==> src/rtl/aes_pkg.sv <==
// Shared AES types, InvMixColumns coefficients and GF(2^8) helpers.
package aes_pkg;

  typedef logic [127:0] state_t;
  typedef logic [31:0]  column_t;

  typedef enum logic [1:0] {
    IDLE,
    CALC,
    DONE
  } fsm_t;

  localparam logic [7:0] INV_MIX_0E = 8'h0E;
  localparam logic [7:0] INV_MIX_0B = 8'h0B;
  localparam logic [7:0] INV_MIX_0D = 8'h0D;
  localparam logic [7:0] INV_MIX_09 = 8'h09;
  localparam logic [7:0] AES_POLY   = 8'h1B;

  function automatic logic [7:0] xtime(input logic [7:0] b);
    return {b[6:0], 1'b0} ^ (b[7] ? AES_POLY : 8'h00);
  endfunction

  function automatic logic [7:0] gf_mul8(input logic [7:0] a, input logic [7:0] k);
    logic [7:0] acc;
    logic [7:0] p;
    acc = '0;
    p   = a;
    for (int unsigned i = 0; i < 8; i++) begin
      if (k[i]) acc = acc ^ p;
      p = xtime(p);
    end
    return acc;
  endfunction

  // Column 0 occupies the most significant word of the state.
  function automatic column_t col_get(input state_t s, input logic [1:0] idx);
    case (idx)
      2'd0:    return s[127:96];
      2'd1:    return s[95:64];
      2'd2:    return s[63:32];
      default: return s[31:0];
    endcase
  endfunction

  function automatic state_t col_put(input state_t s, input logic [1:0] idx, input column_t c);
    state_t r;
    r = s;
    case (idx)
      2'd0:    r[127:96] = c;
      2'd1:    r[95:64]  = c;
      2'd2:    r[63:32]  = c;
      default: r[31:0]   = c;
    endcase
    return r;
  endfunction

endpackage

==> src/rtl/inv_mix_columns_seq_if.sv <==
// Input/output handshake bundle for the column-serial InvMixColumns engine.
interface inv_mix_columns_seq_if;
  import aes_pkg::*;

  logic   inValid;
  logic   inReady;
  state_t stateIn;
  logic   outValid;
  logic   outReady;
  state_t stateOut;
  logic   busy;

  modport master (
    output inValid, stateIn, outReady,
    input  inReady, outValid, stateOut, busy
  );

  modport slave (
    input  inValid, stateIn, outReady,
    output inReady, outValid, stateOut, busy
  );
endinterface

==> src/rtl/inv_mix_columns_seq_column.sv <==
// Combinational InvMixColumns transform of one 32-bit column (row-0 byte in MSB).
module inv_mix_column
  import aes_pkg::*;
(
  input  column_t col_in,
  output column_t col_out
);

  logic [7:0] s0, s1, s2, s3;

  assign {s0, s1, s2, s3} = col_in;

  assign col_out[31:24] = gf_mul8(s0, INV_MIX_0E) ^ gf_mul8(s1, INV_MIX_0B)
                        ^ gf_mul8(s2, INV_MIX_0D) ^ gf_mul8(s3, INV_MIX_09);
  assign col_out[23:16] = gf_mul8(s0, INV_MIX_09) ^ gf_mul8(s1, INV_MIX_0E)
                        ^ gf_mul8(s2, INV_MIX_0B) ^ gf_mul8(s3, INV_MIX_0D);
  assign col_out[15:8]  = gf_mul8(s0, INV_MIX_0D) ^ gf_mul8(s1, INV_MIX_09)
                        ^ gf_mul8(s2, INV_MIX_0E) ^ gf_mul8(s3, INV_MIX_0B);
  assign col_out[7:0]   = gf_mul8(s0, INV_MIX_0B) ^ gf_mul8(s1, INV_MIX_0D)
                        ^ gf_mul8(s2, INV_MIX_09) ^ gf_mul8(s3, INV_MIX_0E);

endmodule

==> src/rtl/inv_mix_columns_seq.sv <==
// Column-serial AES InvMixColumns: captures a state, transforms COLS_PER_CYCLE
// columns per clock, and holds the registered result until accepted.
module inv_mix_columns_seq
  import aes_pkg::*;
#(
  parameter int unsigned COLS_PER_CYCLE = 1
) (
  input logic                 clk,
  input logic                 rst_n,
  inv_mix_columns_seq_if.slave bus
);

  if (COLS_PER_CYCLE != 1 && COLS_PER_CYCLE != 2 && COLS_PER_CYCLE != 4) begin : g_bad_cols
    $error("inv_mix_columns_seq: COLS_PER_CYCLE must be 1, 2 or 4");
  end

  // Both wrap in 2 bits: with 4 columns per cycle the step and last slice are 0.
  localparam logic [1:0] COL_STEP = 2'(COLS_PER_CYCLE);
  localparam logic [1:0] LAST_COL = 2'(4 - COLS_PER_CYCLE);

  fsm_t       state_q, state_d;
  logic [1:0] col_q, col_d;
  state_t     work_q, work_d;
  state_t     out_q, out_d;
  logic       accept;

  logic [1:0] sel     [COLS_PER_CYCLE];
  column_t    col_res [COLS_PER_CYCLE];

  for (genvar k = 0; k < COLS_PER_CYCLE; k++) begin : g_col
    assign sel[k] = col_q + 2'(k);
    inv_mix_column u_col (
      .col_in  (col_get(work_q, sel[k])),
      .col_out (col_res[k])
    );
  end

  assign bus.inReady  = rst_n && (state_q == IDLE);
  assign bus.outValid = (state_q == DONE);
  assign bus.busy     = (state_q != IDLE);
  assign bus.stateOut = out_q;
  assign accept       = bus.inValid && bus.inReady;

  always_comb begin
    state_d = state_q;
    col_d   = col_q;
    work_d  = work_q;
    out_d   = out_q;
    case (state_q)
      IDLE: begin
        if (accept) begin
          work_d  = bus.stateIn;
          col_d   = '0;
          state_d = CALC;
        end
      end
      CALC: begin
        for (int unsigned k = 0; k < COLS_PER_CYCLE; k++) begin
          out_d = col_put(out_d, sel[k], col_res[k]);
        end
        col_d = col_q + COL_STEP;
        if (col_q == LAST_COL) state_d = DONE;
      end
      DONE: begin
        if (bus.outReady) state_d = IDLE;
      end
      default: state_d = IDLE;
    endcase
  end

  always_ff @(posedge clk) begin
    if (!rst_n) begin
      state_q <= IDLE;
      col_q   <= '0;
      work_q  <= '0;
      out_q   <= '0;
    end else begin
      state_q <= state_d;
      col_q   <= col_d;
      work_q  <= work_d;
      out_q   <= out_d;
    end
  end

endmodule

==> src/flat_wrapper.sv <==
// flat-port wrapper written by rule: the top's interface ports become plain ports
module inv_mix_columns_seq_flat import aes_pkg::*;
#(
  parameter int unsigned COLS_PER_CYCLE = 1
)
  (clk, rst_n, bus_inValid, bus_stateIn, bus_outReady, bus_inReady, bus_outValid, bus_stateOut, bus_busy);
  inv_mix_columns_seq_if bus_i ();
  input logic clk;
  input logic rst_n;
  input wire logic [$bits(bus_i.inValid)-1:0] bus_inValid;
  input wire logic [$bits(bus_i.stateIn)-1:0] bus_stateIn;
  input wire logic [$bits(bus_i.outReady)-1:0] bus_outReady;
  output wire logic [$bits(bus_i.inReady)-1:0] bus_inReady;
  output wire logic [$bits(bus_i.outValid)-1:0] bus_outValid;
  output wire logic [$bits(bus_i.stateOut)-1:0] bus_stateOut;
  output wire logic [$bits(bus_i.busy)-1:0] bus_busy;
  assign bus_i.inValid = bus_inValid;
  assign bus_i.stateIn = bus_stateIn;
  assign bus_i.outReady = bus_outReady;
  assign bus_inReady = bus_i.inReady;
  assign bus_outValid = bus_i.outValid;
  assign bus_stateOut = bus_i.stateOut;
  assign bus_busy = bus_i.busy;
  inv_mix_columns_seq #(.COLS_PER_CYCLE(COLS_PER_CYCLE)) u_core (.clk(clk), .rst_n(rst_n), .bus(bus_i));
endmodule
==> config.mk <==
export PLATFORM = asap7
export DESIGN_NAME = inv_mix_columns_seq_flat
export DESIGN_NICKNAME = d
export VERILOG_FILES = /design/src/rtl/aes_pkg.sv /design/src/rtl/inv_mix_columns_seq_if.sv /design/src/rtl/inv_mix_columns_seq_column.sv /design/src/rtl/inv_mix_columns_seq.sv /design/src/flat_wrapper.sv
export SDC_FILE = /design/constraint.sdc
export NUM_CORES = 1
export LEC_CHECK = 0
export BUFFER_PORTS_ARGS = -buffer_cell BUFx3_ASAP7_75t_R
export CAP_MARGIN = 10
export CORE_MARGIN = 1.5
export CORE_UTILIZATION = 60
export CORNER = TC
export CTS_BUF_LIST = BUFx2_ASAP7_75t_R BUFx4_ASAP7_75t_R BUFx8_ASAP7_75t_R
export DETAILED_ROUTE_END_ITERATION = 10
export PLACE_DENSITY_LB_ADDON = 0.2
export SYNTH_ARGS = -nofsm -noshare
export SYNTH_HDL_FRONTEND = slang
export SYNTH_SLANG_ARGS = --single-unit
==> constraint.sdc <==
# times in ps, capacitances in fF
create_clock -name clk -period 650 [get_ports clk]
set_clock_uncertainty 5 [all_clocks]
set_input_delay 97.5 -clock clk [delete_from_list [all_inputs] [get_ports clk]]
set_output_delay 97.5 -clock clk [all_outputs]
set_load 10 [all_outputs]
==> impl_metrics.csv, run 1 <==
group,metric,value,unit
cts,postCtsSetupBuffers,0,
finish,synthToLayoutAreaGrowth,15.2,%
sta,setup_repair_after_global_routing_missed_its_margin,"no",
sta,fin_setup_tns,0,ps
hold_path,hold_depth,2,
floorplan,initial_utilization,0.604,
route,drc_errors,0,
worst_setup_path,arrival,669,ps
outcome,status,"finished clean",
logic_synthesis,syn_inst,1823,
logic_synthesis,syn_area,236,µm²
finish,antenna-diode-count,0,
floorplan,die_y,22.8,µm
power,net_sw_frac,0.376,
power,power.density,6590,nW/µm²
worst_setup_path,worst-path-max-fanout,95,
logic_synthesis,yosys_register_bits,260,
place,numPortBuffers,262,
logic_synthesis,synth.yosys.seq_area_share,0.321,
finish,drive_above_1_share,0.483,
worst_setup_path,setup.worst_path.class,"reg2reg",
worst_setup_path,required,741,ps
floorplan,die_area,522,µm²
finish,nets,2271,
route,drtPass1Iterations,4,
worst_setup_path,regToRegSetupSlack,72,ps
logic_synthesis,synth-async-reset-ratio,0,
sta,max_slew_margin,0.132,
grt,maximum_number_of_pins_on_one_net_before_global_route_repair,96,
grt,first_global_vias,15500,
logic_synthesis,synth.distinct_cells,33,
cts,clock_tree_from_tritoncts,"done",
finish,post-route-util,0.697,
sta,report.final.slew_viol_count,0,
cts,insertion_delay,108,ps
sta,finalCritPeriodShare,0.888,
cts,cts_num_sinks,260,
sta,timing.hold.ws,7.65,ps
power,netSwitchingPower,674,µW
route,routed_wirelength,5.95,mm
place,detailed_place_hpwl,4.46,mm
worst_setup_path,r2r.worst_path.cells,10,
route,detailroute.via_count,17700,
floorplan,core_region_area,391,µm²
worst_setup_path,timing.critical_path.from_type,"register",
grt,grt-ovfl-total,0,
hold_path,worst_hold_path_type,"in2reg",
cts,clock-root-buffer,"BUFx4_ASAP7_75t_R",
sta,final_period_minus_worst_setup_slack,578,ps
sta,worstMarginPinSlew,278,ps
floorplan,die_w,22.8,µm
power,internal_power,1.12,mW
power,power_leakage,254,nW
grt,wire_length_of_the_first_global_routing_pass,8.71,mm
logic_synthesis,mean_syn_cell_area,0.130,µm²
floorplan,design.portCount,263,
power,power.total,1.79,mW
logic_synthesis,yosysWarnings,1,
logic_synthesis,postSynthNetCount,1955,
cts,numCtsBuffers,30,
power,seqPwrFrac,0.301,
route,drtAntennaViolNets,0,
job,max_cap_violations,0,
cts,cts_htree_levels,1,
power,pwr-share-comb,0.506,
sta,timing.fmax,1.73,GHz
place,globalplace.congestion,0.640,
route,route.layer.m2.wl,2.19,mm
cts,worst_setup_hold_path_clk_slew,16,ps
finish,layout_filler_cell_count,1919,
route,post_drt_wl_per_cell,2.58,µm
route,m4RoutedLength,609,µm
sta,final_count_of_hold_timing_violations,0,
logic_synthesis,dominantRegCellSynth,"DFFHQNx1_ASAP7_75t_R",
route,drt_iter0_markers,508,
floorplan,placementRows,73,
power,ir_worst_vdd,3.37,mV
route,m3WireLength,2.90,mm
power,p_clk_frac,0.193,
grt,grt_util_all_layers,0.129,
worst_setup_path,worst_setup_path_end_kind,"register",
route,avgViaCountPerCell,7.69,
sta,finalSetupViolations,0,
cts,cts-root-to-sink-buffers,3,
[state kept, by name, indices dropped and copies added, names as in the netlist]
signal	cells
u_core.bus.stateOut	128
u_core.work_q	128
u_core.col_q	2
u_core.state_q	2
[routing by layer]
metal | vias up | part of all wire | GRT usage
M1 | 6869 | - | -
M2 | 9409 | 0.37 | 0.295
M3 | 1229 | 0.49 | 0.261
M4 | 211 | 0.10 | 0.0333
M5 | 0 | 0.043 | 0.0385
M6 | 0 | 0 | 0
M7 | - | 0 | 0
[power groups by stage]
stage          registers [mW]  clock network [mW]  logic, mW
2_1_floorplan           0.552                   0      0.744
3_3_place_gp            0.556                   0      0.879
3_5_place_dp            0.556                   0      0.887
4_1_cts                 0.541               0.348      0.893
5_1_grt                 0.541               0.364      0.935
6_report                0.540               0.346      0.907
[worst paths after layout]
check	startpoint	endpoint
min reg2reg	u_core.work_q[12]$_SDFFE_PN0P_	u_core.work_q[12]$_SDFFE_PN0P_
min	bus_stateIn[31]	u_core.work_q[31]$_SDFFE_PN0P_
max	u_core.col_q[0]$_SDFFE_PN0P_	u_core.bus.stateOut[27]$_SDFFE_PN0P_
max reg2reg	u_core.col_q[0]$_SDFFE_PN0P_	u_core.bus.stateOut[27]$_SDFFE_PN0P_
[layout make-up]
| class | instances | area, µm² | area share |
|---|---|---|---|
| flip-flops and latches | 260 | 75.9 | 0.279 |
| well taps | 146 | 4.26 | 0.0156 |
| clock inverters | 8 | 0.758 | 0.00279 |
| inverters | 265 | 11.7 | 0.0429 |
| clock buffers | 44 | 6.25 | 0.0230 |
| multi-input cells | 1173 | 139 | 0.511 |
| repair buffers | 409 | 34.3 | 0.126 |
[stage by stage]
stage / instance area, µm² / setup WS, ps / std cells
global placement: 256 / 113 / 2128
floorplan: 236 / 206 / 1823
CTS: 266 / 96.6 / 2220
global route: 272 / 65.5 / 2305
finish: 272 / 72.5 / 2305
detailed placement: 256 / 105 / 2128
[layout by cell type (no fill, tap or decap), types with 16 or more instances in the layout]
master	Yosys	routed
XNOR2x2_ASAP7_75t_R	142	142
OA31x2_ASAP7_75t_R	16	16
OR3x1_ASAP7_75t_R	28	28
BUFx3_ASAP7_75t_R	12	278
NOR2x1_ASAP7_75t_R	20	20
AND2x2_ASAP7_75t_R	78	78
INVx1_ASAP7_75t_R	263	263
OA21x2_ASAP7_75t_R	85	85
OR4x1_ASAP7_75t_R	17	17
NAND2x1_ASAP7_75t_R	99	99
AO21x1_ASAP7_75t_R	197	197
AO211x2_ASAP7_75t_R	79	79
AND3x1_ASAP7_75t_R	151	151
BUFx8_ASAP7_75t_R	0	29
AOI211x1_ASAP7_75t_R	41	41
DFFHQNx1_ASAP7_75t_R	260	258
OA211x2_ASAP7_75t_R	156	156
BUFx2_ASAP7_75t_R	108	137
[Yosys cell counts (13+ instances only)]
master	n	area share
INVx1_ASAP7_75t_R	263	0.049
DFFHQNx1_ASAP7_75t_R	260	0.32
AO21x1_ASAP7_75t_R	197	0.073
OA211x2_ASAP7_75t_R	156	0.077
AND3x1_ASAP7_75t_R	151	0.056
XNOR2x2_ASAP7_75t_R	142	0.096
BUFx2_ASAP7_75t_R	108	0.033
NAND2x1_ASAP7_75t_R	99	0.037
OA21x2_ASAP7_75t_R	85	0.037
AO211x2_ASAP7_75t_R	79	0.078
AND2x2_ASAP7_75t_R	78	0.029
AOI211x1_ASAP7_75t_R	41	0.030
OR3x1_ASAP7_75t_R	28	0.010
NOR2x1_ASAP7_75t_R	20	0.0074
OR4x1_ASAP7_75t_R	17	0.0073
OA31x2_ASAP7_75t_R	16	0.015
AOI21x1_ASAP7_75t_R	13	0.0064
[logic make-up after synthesis]
group | after synthesis | share of synthesized area
buffers and inverters | 390 | 0.0902
XOR/XNOR | 154 | 0.105
AO/OA/AOI/OAI | 605 | 0.326
AND/OR/NAND/NOR | 414 | 0.158
flip-flops | 260 | 0.321
[what timing repair did]
item	CTS	global route
gates resized for setup	0	0
hold buffers	40	85
endpoints found under the hold margin	40	85
[worst max-delay path, cell delays in order, from the launching register on]
cell                  delay (ps)
DFFHQNx3_ASAP7_75t_R          75
BUFx6f_ASAP7_75t_R            39
NAND2x1_ASAP7_75t_R           57
OA211x2_ASAP7_75t_R           44
AOI211x1_ASAP7_75t_R          25
OA211x2_ASAP7_75t_R           55
OR3x1_ASAP7_75t_R             39
OA211x2_ASAP7_75t_R           44
OR3x1_ASAP7_75t_R             41
AO221x1_ASAP7_75t_R           33
OA211x2_ASAP7_75t_R           38
Note: power is estimated with default switching activity, not from simulation.
==> run 2, diff against run 1 <==
PLACE_DENSITY = 0.84   (was default)
PLACE_DENSITY_LB_ADDON = default   (was 0.2)
clock period = 619 ps   (was 650 ps; I/O delays follow)
==> impl_metrics.csv, run 2 (same netlist as run 1, synthesis figures left out) <==
group,metric,value,unit
outcome,status,"finished clean",
finish,mostFrequentLayoutCells,"BUFx3_ASAP7_75t_R (270), INVx1_ASAP7_75t_R (263), DFFHQNx1_ASAP7_75t_R (258)",
sta,finalCritPeriodShare,0.911,
grt,grt-ovfl-total,0,
sta,timing.fmax,1.77,GHz
place,detailed_place_hpwl,4.40,mm
power,power_leakage,255,nW
grt,maximum_number_of_pins_on_one_net_before_global_route_repair,155,
sta,worstMarginPinSlew,233,ps
worst_setup_path,setup.worst_path.class,"reg2reg",
job,max_cap_violations,0,
route,avgViaCountPerCell,7.87,
worst_setup_path,required,711,ps
worst_setup_path,arrival,656,ps
cts,cts-root-to-sink-buffers,3,
sta,fin_setup_tns,0,ps
sta,finalSetupViolations,0,
floorplan,die_w,22.8,µm
floorplan,core_region_area,391,µm²
sta,report.final.slew_viol_count,0,
finish,drive_above_1_share,0.482,
grt,first_global_vias,16200,
route,route.layer.m2.wl,2.11,mm
cts,cts_htree_levels,1,
finish,nets,2269,
sta,final_count_of_hold_timing_violations,0,
cts,numCtsBuffers,31,
route,detailroute.via_count,18100,
finish,layout_commonest_cell,"BUFx3_ASAP7_75t_R",
worst_setup_path,worst-path-max-fanout,81,
sta,max_slew_margin,0.271,
power,ir_worst_vdd,3.96,mV
cts,worst_setup_hold_path_clk_slew,16,ps
power,power.density,7000,nW/µm²
cts,clock_tree_from_tritoncts,"done",
worst_setup_path,r2r.worst_path.cells,9,
finish,antenna-diode-count,0,
sta,postLayoutSetupSlackWorst,54.8,ps
route,drt_iter0_markers,591,
route,drtPass1Iterations,4,
route,drc_errors,0,
route,drtAntennaViolNets,0,
floorplan,placementRows,73,
route,m4RoutedLength,726,µm
floorplan,design.portCount,263,
hold_path,worst_hold_path_type,"in2reg",
floorplan,initial_utilization,0.604,
cts,clock-root-buffer,"BUFx4_ASAP7_75t_R",
route,post_drt_wl_per_cell,2.61,µm
worst_setup_path,worst_setup_path_end_kind,"register",
sta,final_period_minus_worst_setup_slack,564,ps
place,numPortBuffers,262,
sta,setup_repair_after_global_routing_missed_its_margin,"no",
place,dp_worst_setup_slack,102,ps
finish,synthToLayoutAreaGrowth,15.2,%
grt,wire_length_of_the_first_global_routing_pass,8.98,mm
grt,grt_util_all_layers,0.132,
finish,post-route-util,0.697,
cts,cts_num_sinks,260,
worst_setup_path,timing.critical_path.from_type,"register",
place,globalplace.congestion,0.637,
route,m3WireLength,2.98,mm
hold_path,hold_depth,3,
floorplan,die_area,522,µm²
cts,insertion_delay,110,ps
route,routed_wirelength,6.00,mm
floorplan,die_y,22.8,µm
==> run 2: cell count changes in the layout (fill, tap and decap cells not counted), sizes merged <==
cell / before / now
BUF: 453 / 452
INV: 272 / 271
CKINVDC: 1 / 0
==> run 2: cell type report <==
| type | instances | area, µm² |
|---|---|---|
| repair buffers | 406 | 34.2 |
| inverters | 265 | 11.7 |
| flip-flops and latches | 260 | 75.9 |
| clock inverters | 6 | 0.452 |
| fillers | 1902 | 119 |
| clock buffers | 46 | 6.60 |
| multi-input cells | 1173 | 139 |
| well taps | 146 | 4.26 |
==> run 2: metrics by stage <==
| step | hold WS, ps | instance area (µm²) | std cells | power (mW) |
|---|---|---|---|---|
| after floorplan | 69.0 | 236 | 1823 | 1.36 |
| after global placement | 70.3 | 256 | 2122 | 1.51 |
| after detailed placement | 70.4 | 256 | 2122 | 1.52 |
| after CTS | 9.81 | 272 | 2302 | 1.89 |
| after global routing | 7.72 | 272 | 2302 | 1.95 |
| final | 15.2 | 272 | 2302 | 1.91 |
==> run 2: what timing repair did <==
action,CTS,global route
setup buffers,0,0
hold buffers,128,0
hold endpoints to repair,128,0
gates resized for setup,0,0
==> run 2: path summary, 6_finish.rpt <==
kind	start	to	slack, ps
max	u_core.col_q[1]$_SDFFE_PN0P_	u_core.bus.stateOut[123]$_SDFFE_PN0P_	55
min	bus_stateIn[20]	u_core.work_q[20]$_SDFFE_PN0P_	15
max reg2reg	u_core.col_q[1]$_SDFFE_PN0P_	u_core.bus.stateOut[123]$_SDFFE_PN0P_	55
min reg2reg	u_core.work_q[67]$_SDFFE_PN0P_	u_core.work_q[67]$_SDFFE_PN0P_	71
==> run 2: worst max-delay path, cell delays in order, from the launching register on <==
cell,delay [ps]
DFFHQNx3_ASAP7_75t_R,78
BUFx10_ASAP7_75t_R,42
OA211x2_ASAP7_75t_R,95
OA211x2_ASAP7_75t_R,43
OA211x2_ASAP7_75t_R,43
OR3x1_ASAP7_75t_R,37
OA211x2_ASAP7_75t_R,43
OR3x1_ASAP7_75t_R,42
AO221x1_ASAP7_75t_R,34
OA211x2_ASAP7_75t_R,38
==> run 2: metal layers <==
layer / up-vias / part of all wire / GRT usage
M7: - / 0 / 0
M6: 0 / 0 / 0
M5: 0 / 0.031 / 0.0265
M4: 197 / 0.12 / 0.0359
M3: 1398 / 0.50 / 0.277
M2: 9665 / 0.35 / 0.301
M1: 6864 / - / -
==> run 2: where the power goes <==
| group | total [mW] | switching [mW] | internal [mW] |
|---|---|---|---|
| combinational | 0.961 | 0.524 | 0.437 |
| sequential | 0.567 | 0.0182 | 0.549 |
| clock | 0.378 | 0.178 | 0.200 |
==> run 3, diff against run 2 <==
CORE_UTILIZATION = 58   (was 60)
PLACE_DENSITY = 0.82   (was 0.84)
==> impl_metrics.csv, run 3 (same netlist as run 1, synthesis figures left out) <==
group,metric,value,unit
cts,insertion_delay,106,ps
cts,cts-resized-gates,0,
finish,drive_above_1_share,0.483,
cts,cts_num_sinks,260,
floorplan,die_area,537,µm²
sta,setup_repair_after_global_routing_missed_its_margin,"no",
finish,mostFrequentLayoutCells,"BUFx3_ASAP7_75t_R (275), INVx1_ASAP7_75t_R (263), DFFHQNx1_ASAP7_75t_R (258)",
hold_path,timing.hold.worst.start,"bus_stateIn[117]",
sta,max_slew_margin,0.170,
cts,cts_htree_levels,1,
cts,clock-root-buffer,"BUFx4_ASAP7_75t_R",
route,post_drt_wl_per_cell,2.57,µm
grt,maximum_number_of_pins_on_one_net_before_global_route_repair,129,
finish,synthToLayoutAreaGrowth,15.6,%
cts,worst_setup_hold_path_clk_slew,17,ps
hold_path,hold_depth,3,
worst_setup_path,worst-path-max-fanout,95,
floorplan,initial_utilization,0.587,
floorplan,die_w,23.2,µm
sta,report.final.slew_viol_count,0,
route,top_layer,"M6",
worst_setup_path,timing.critical_path.from_type,"register",
route,route.layer.m2.wl,2.20,mm
worst_setup_path,rr_endpoint,"u_core.bus.stateOut[27]$_SDFFE_PN0P_",
route,avgViaCountPerCell,7.84,
sta,final_period_minus_worst_setup_slack,573,ps
sta,timing.hold.ws,18.4,ps
sta,final_count_of_hold_timing_violations,0,
place,globalplace.congestion,0.617,
cts,numCtsBuffers,31,
cts,cts-root-to-sink-buffers,3,
power,ir_worst_vdd,3.75,mV
route,drt_iter0_markers,522,
finish,nets,2273,
route,m4RoutedLength,651,µm
grt,grt-ovfl-total,0,
route,detailroute.via_count,18100,
power,power_leakage,256,nW
worst_setup_path,rr_startpoint,"u_core.col_q[0]$_SDFFE_PN0P_",
route,drc_errors,0,
worst_setup_path,r2r.worst_path.cells,10,
sta,timing.fmax,1.75,GHz
worst_setup_path,regToRegSetupSlack,46,ps
cts,clock_tree_from_tritoncts,"done",
sta,worstMarginPinSlew,266,ps
outcome,status,"finished clean",
sta,fin_setup_tns,0,ps
sta,finalSetupViolations,0,
floorplan,design.portCount,263,
job,max_cap_violations,0,
power,power.density,7010,nW/µm²
finish,layout_commonest_cell,"BUFx3_ASAP7_75t_R",
hold_path,min_to,"u_core.work_q[117]$_SDFFE_PN0P_",
floorplan,placementRows,74,
sta,finalCritPeriodShare,0.925,
route,m3WireLength,2.87,mm
worst_setup_path,setup.worst_path.class,"reg2reg",
grt,first_global_vias,16000,
floorplan,die_y,23.2,µm
route,routed_wirelength,5.93,mm
route,drtAntennaViolNets,0,
route,drtPass1Iterations,6,
worst_setup_path,worst_setup_path_end_kind,"register",
place,detailed_place_hpwl,4.43,mm
worst_setup_path,required,713,ps
finish,antenna-diode-count,0,
place,numPortBuffers,262,
floorplan,core_region_area,402,µm²
grt,wire_length_of_the_first_global_routing_pass,8.82,mm
grt,grt_util_all_layers,0.127,
worst_setup_path,arrival,666,ps
hold_path,worst_hold_path_type,"in2reg",
-- run 3: cell count changes in the layout (fill, tap and decap cells not counted), sizes merged --
cell	before	now
BUF	452	457
INV	271	272
-- run 3: stage by stage --
stage	setup WS [ps]	power, mW	utilization	cell area, µm²	std cells
finish	46.3	1.91	0.678	273	2310
detailed placement	91.2	1.52	0.636	256	2127
CTS	86.6	1.90	0.671	270	2275
floorplan	175	1.36	-	236	1823
global placement	103	1.51	0.636	256	2127
global route	39.9	1.96	0.678	273	2310
-- run 3: final cells by class --
type,count,area [µm²]
clock buffers,47,6.88
clock inverters,7,0.496
fillers,1991,129
inverters,265,11.7
multi-input cells,1173,139
flip-flops and latches,260,75.9
well taps,148,4.32
repair buffers,410,34.7
-- run 3: worst max-delay path by stage --
stage	startpoint	endpoint	depth (start not counted)
after floorplan	u_core.col_q[0]$_SDFFE_PN0P_	u_core.bus.stateOut[116]$_SDFFE_PN0P_	11
after global placement	u_core.col_q[0]$_SDFFE_PN0P_	u_core.bus.stateOut[27]$_SDFFE_PN0P_	10
after detailed placement	u_core.col_q[0]$_SDFFE_PN0P_	u_core.bus.stateOut[27]$_SDFFE_PN0P_	10
after CTS	u_core.col_q[0]$_SDFFE_PN0P_	u_core.bus.stateOut[27]$_SDFFE_PN0P_	10
after global routing	u_core.col_q[0]$_SDFFE_PN0P_	u_core.bus.stateOut[27]$_SDFFE_PN0P_	10
final	u_core.col_q[0]$_SDFFE_PN0P_	u_core.bus.stateOut[27]$_SDFFE_PN0P_	10
-- run 3: where the power goes --
group          total (mW)  internal [mW]  switching, mW
sequential          0.568          0.549         0.0185
combinational       0.960          0.438          0.522
clock               0.386          0.208          0.177
total                1.91           1.20          0.718
-- run 3: repair_timing --
action                                 4_1_cts  5_1_grt
setup buffers                                0        0
hold buffers                                94       34
endpoints found under the hold margin       94       34
-- run 3: worst max-delay path, cell delays in order, from the launching register on --
cell and delay, ps:
DFFHQNx3_ASAP7_75t_R 75, BUFx6f_ASAP7_75t_R 36, AND2x2_ASAP7_75t_R 64, AOI211x1_ASAP7_75t_R 27
AO211x2_ASAP7_75t_R 40, AOI211x1_ASAP7_75t_R 48, OR3x1_ASAP7_75t_R 45, OA211x2_ASAP7_75t_R 43
OR3x1_ASAP7_75t_R 42, AO221x1_ASAP7_75t_R 34, OA211x2_ASAP7_75t_R 38
-- run 3: routing by layer --
| metal | vias to the layer above | GRT usage |
|---|---|---|
| M3 | 1333 | 0.257 |
| M6 | 0 | 0 |
| M7 | - | 0 |
| M5 | 2 | 0.0284 |
| M1 | 6874 | - |
| M4 | 182 | 0.0296 |
| M2 | 9708 | 0.301 |
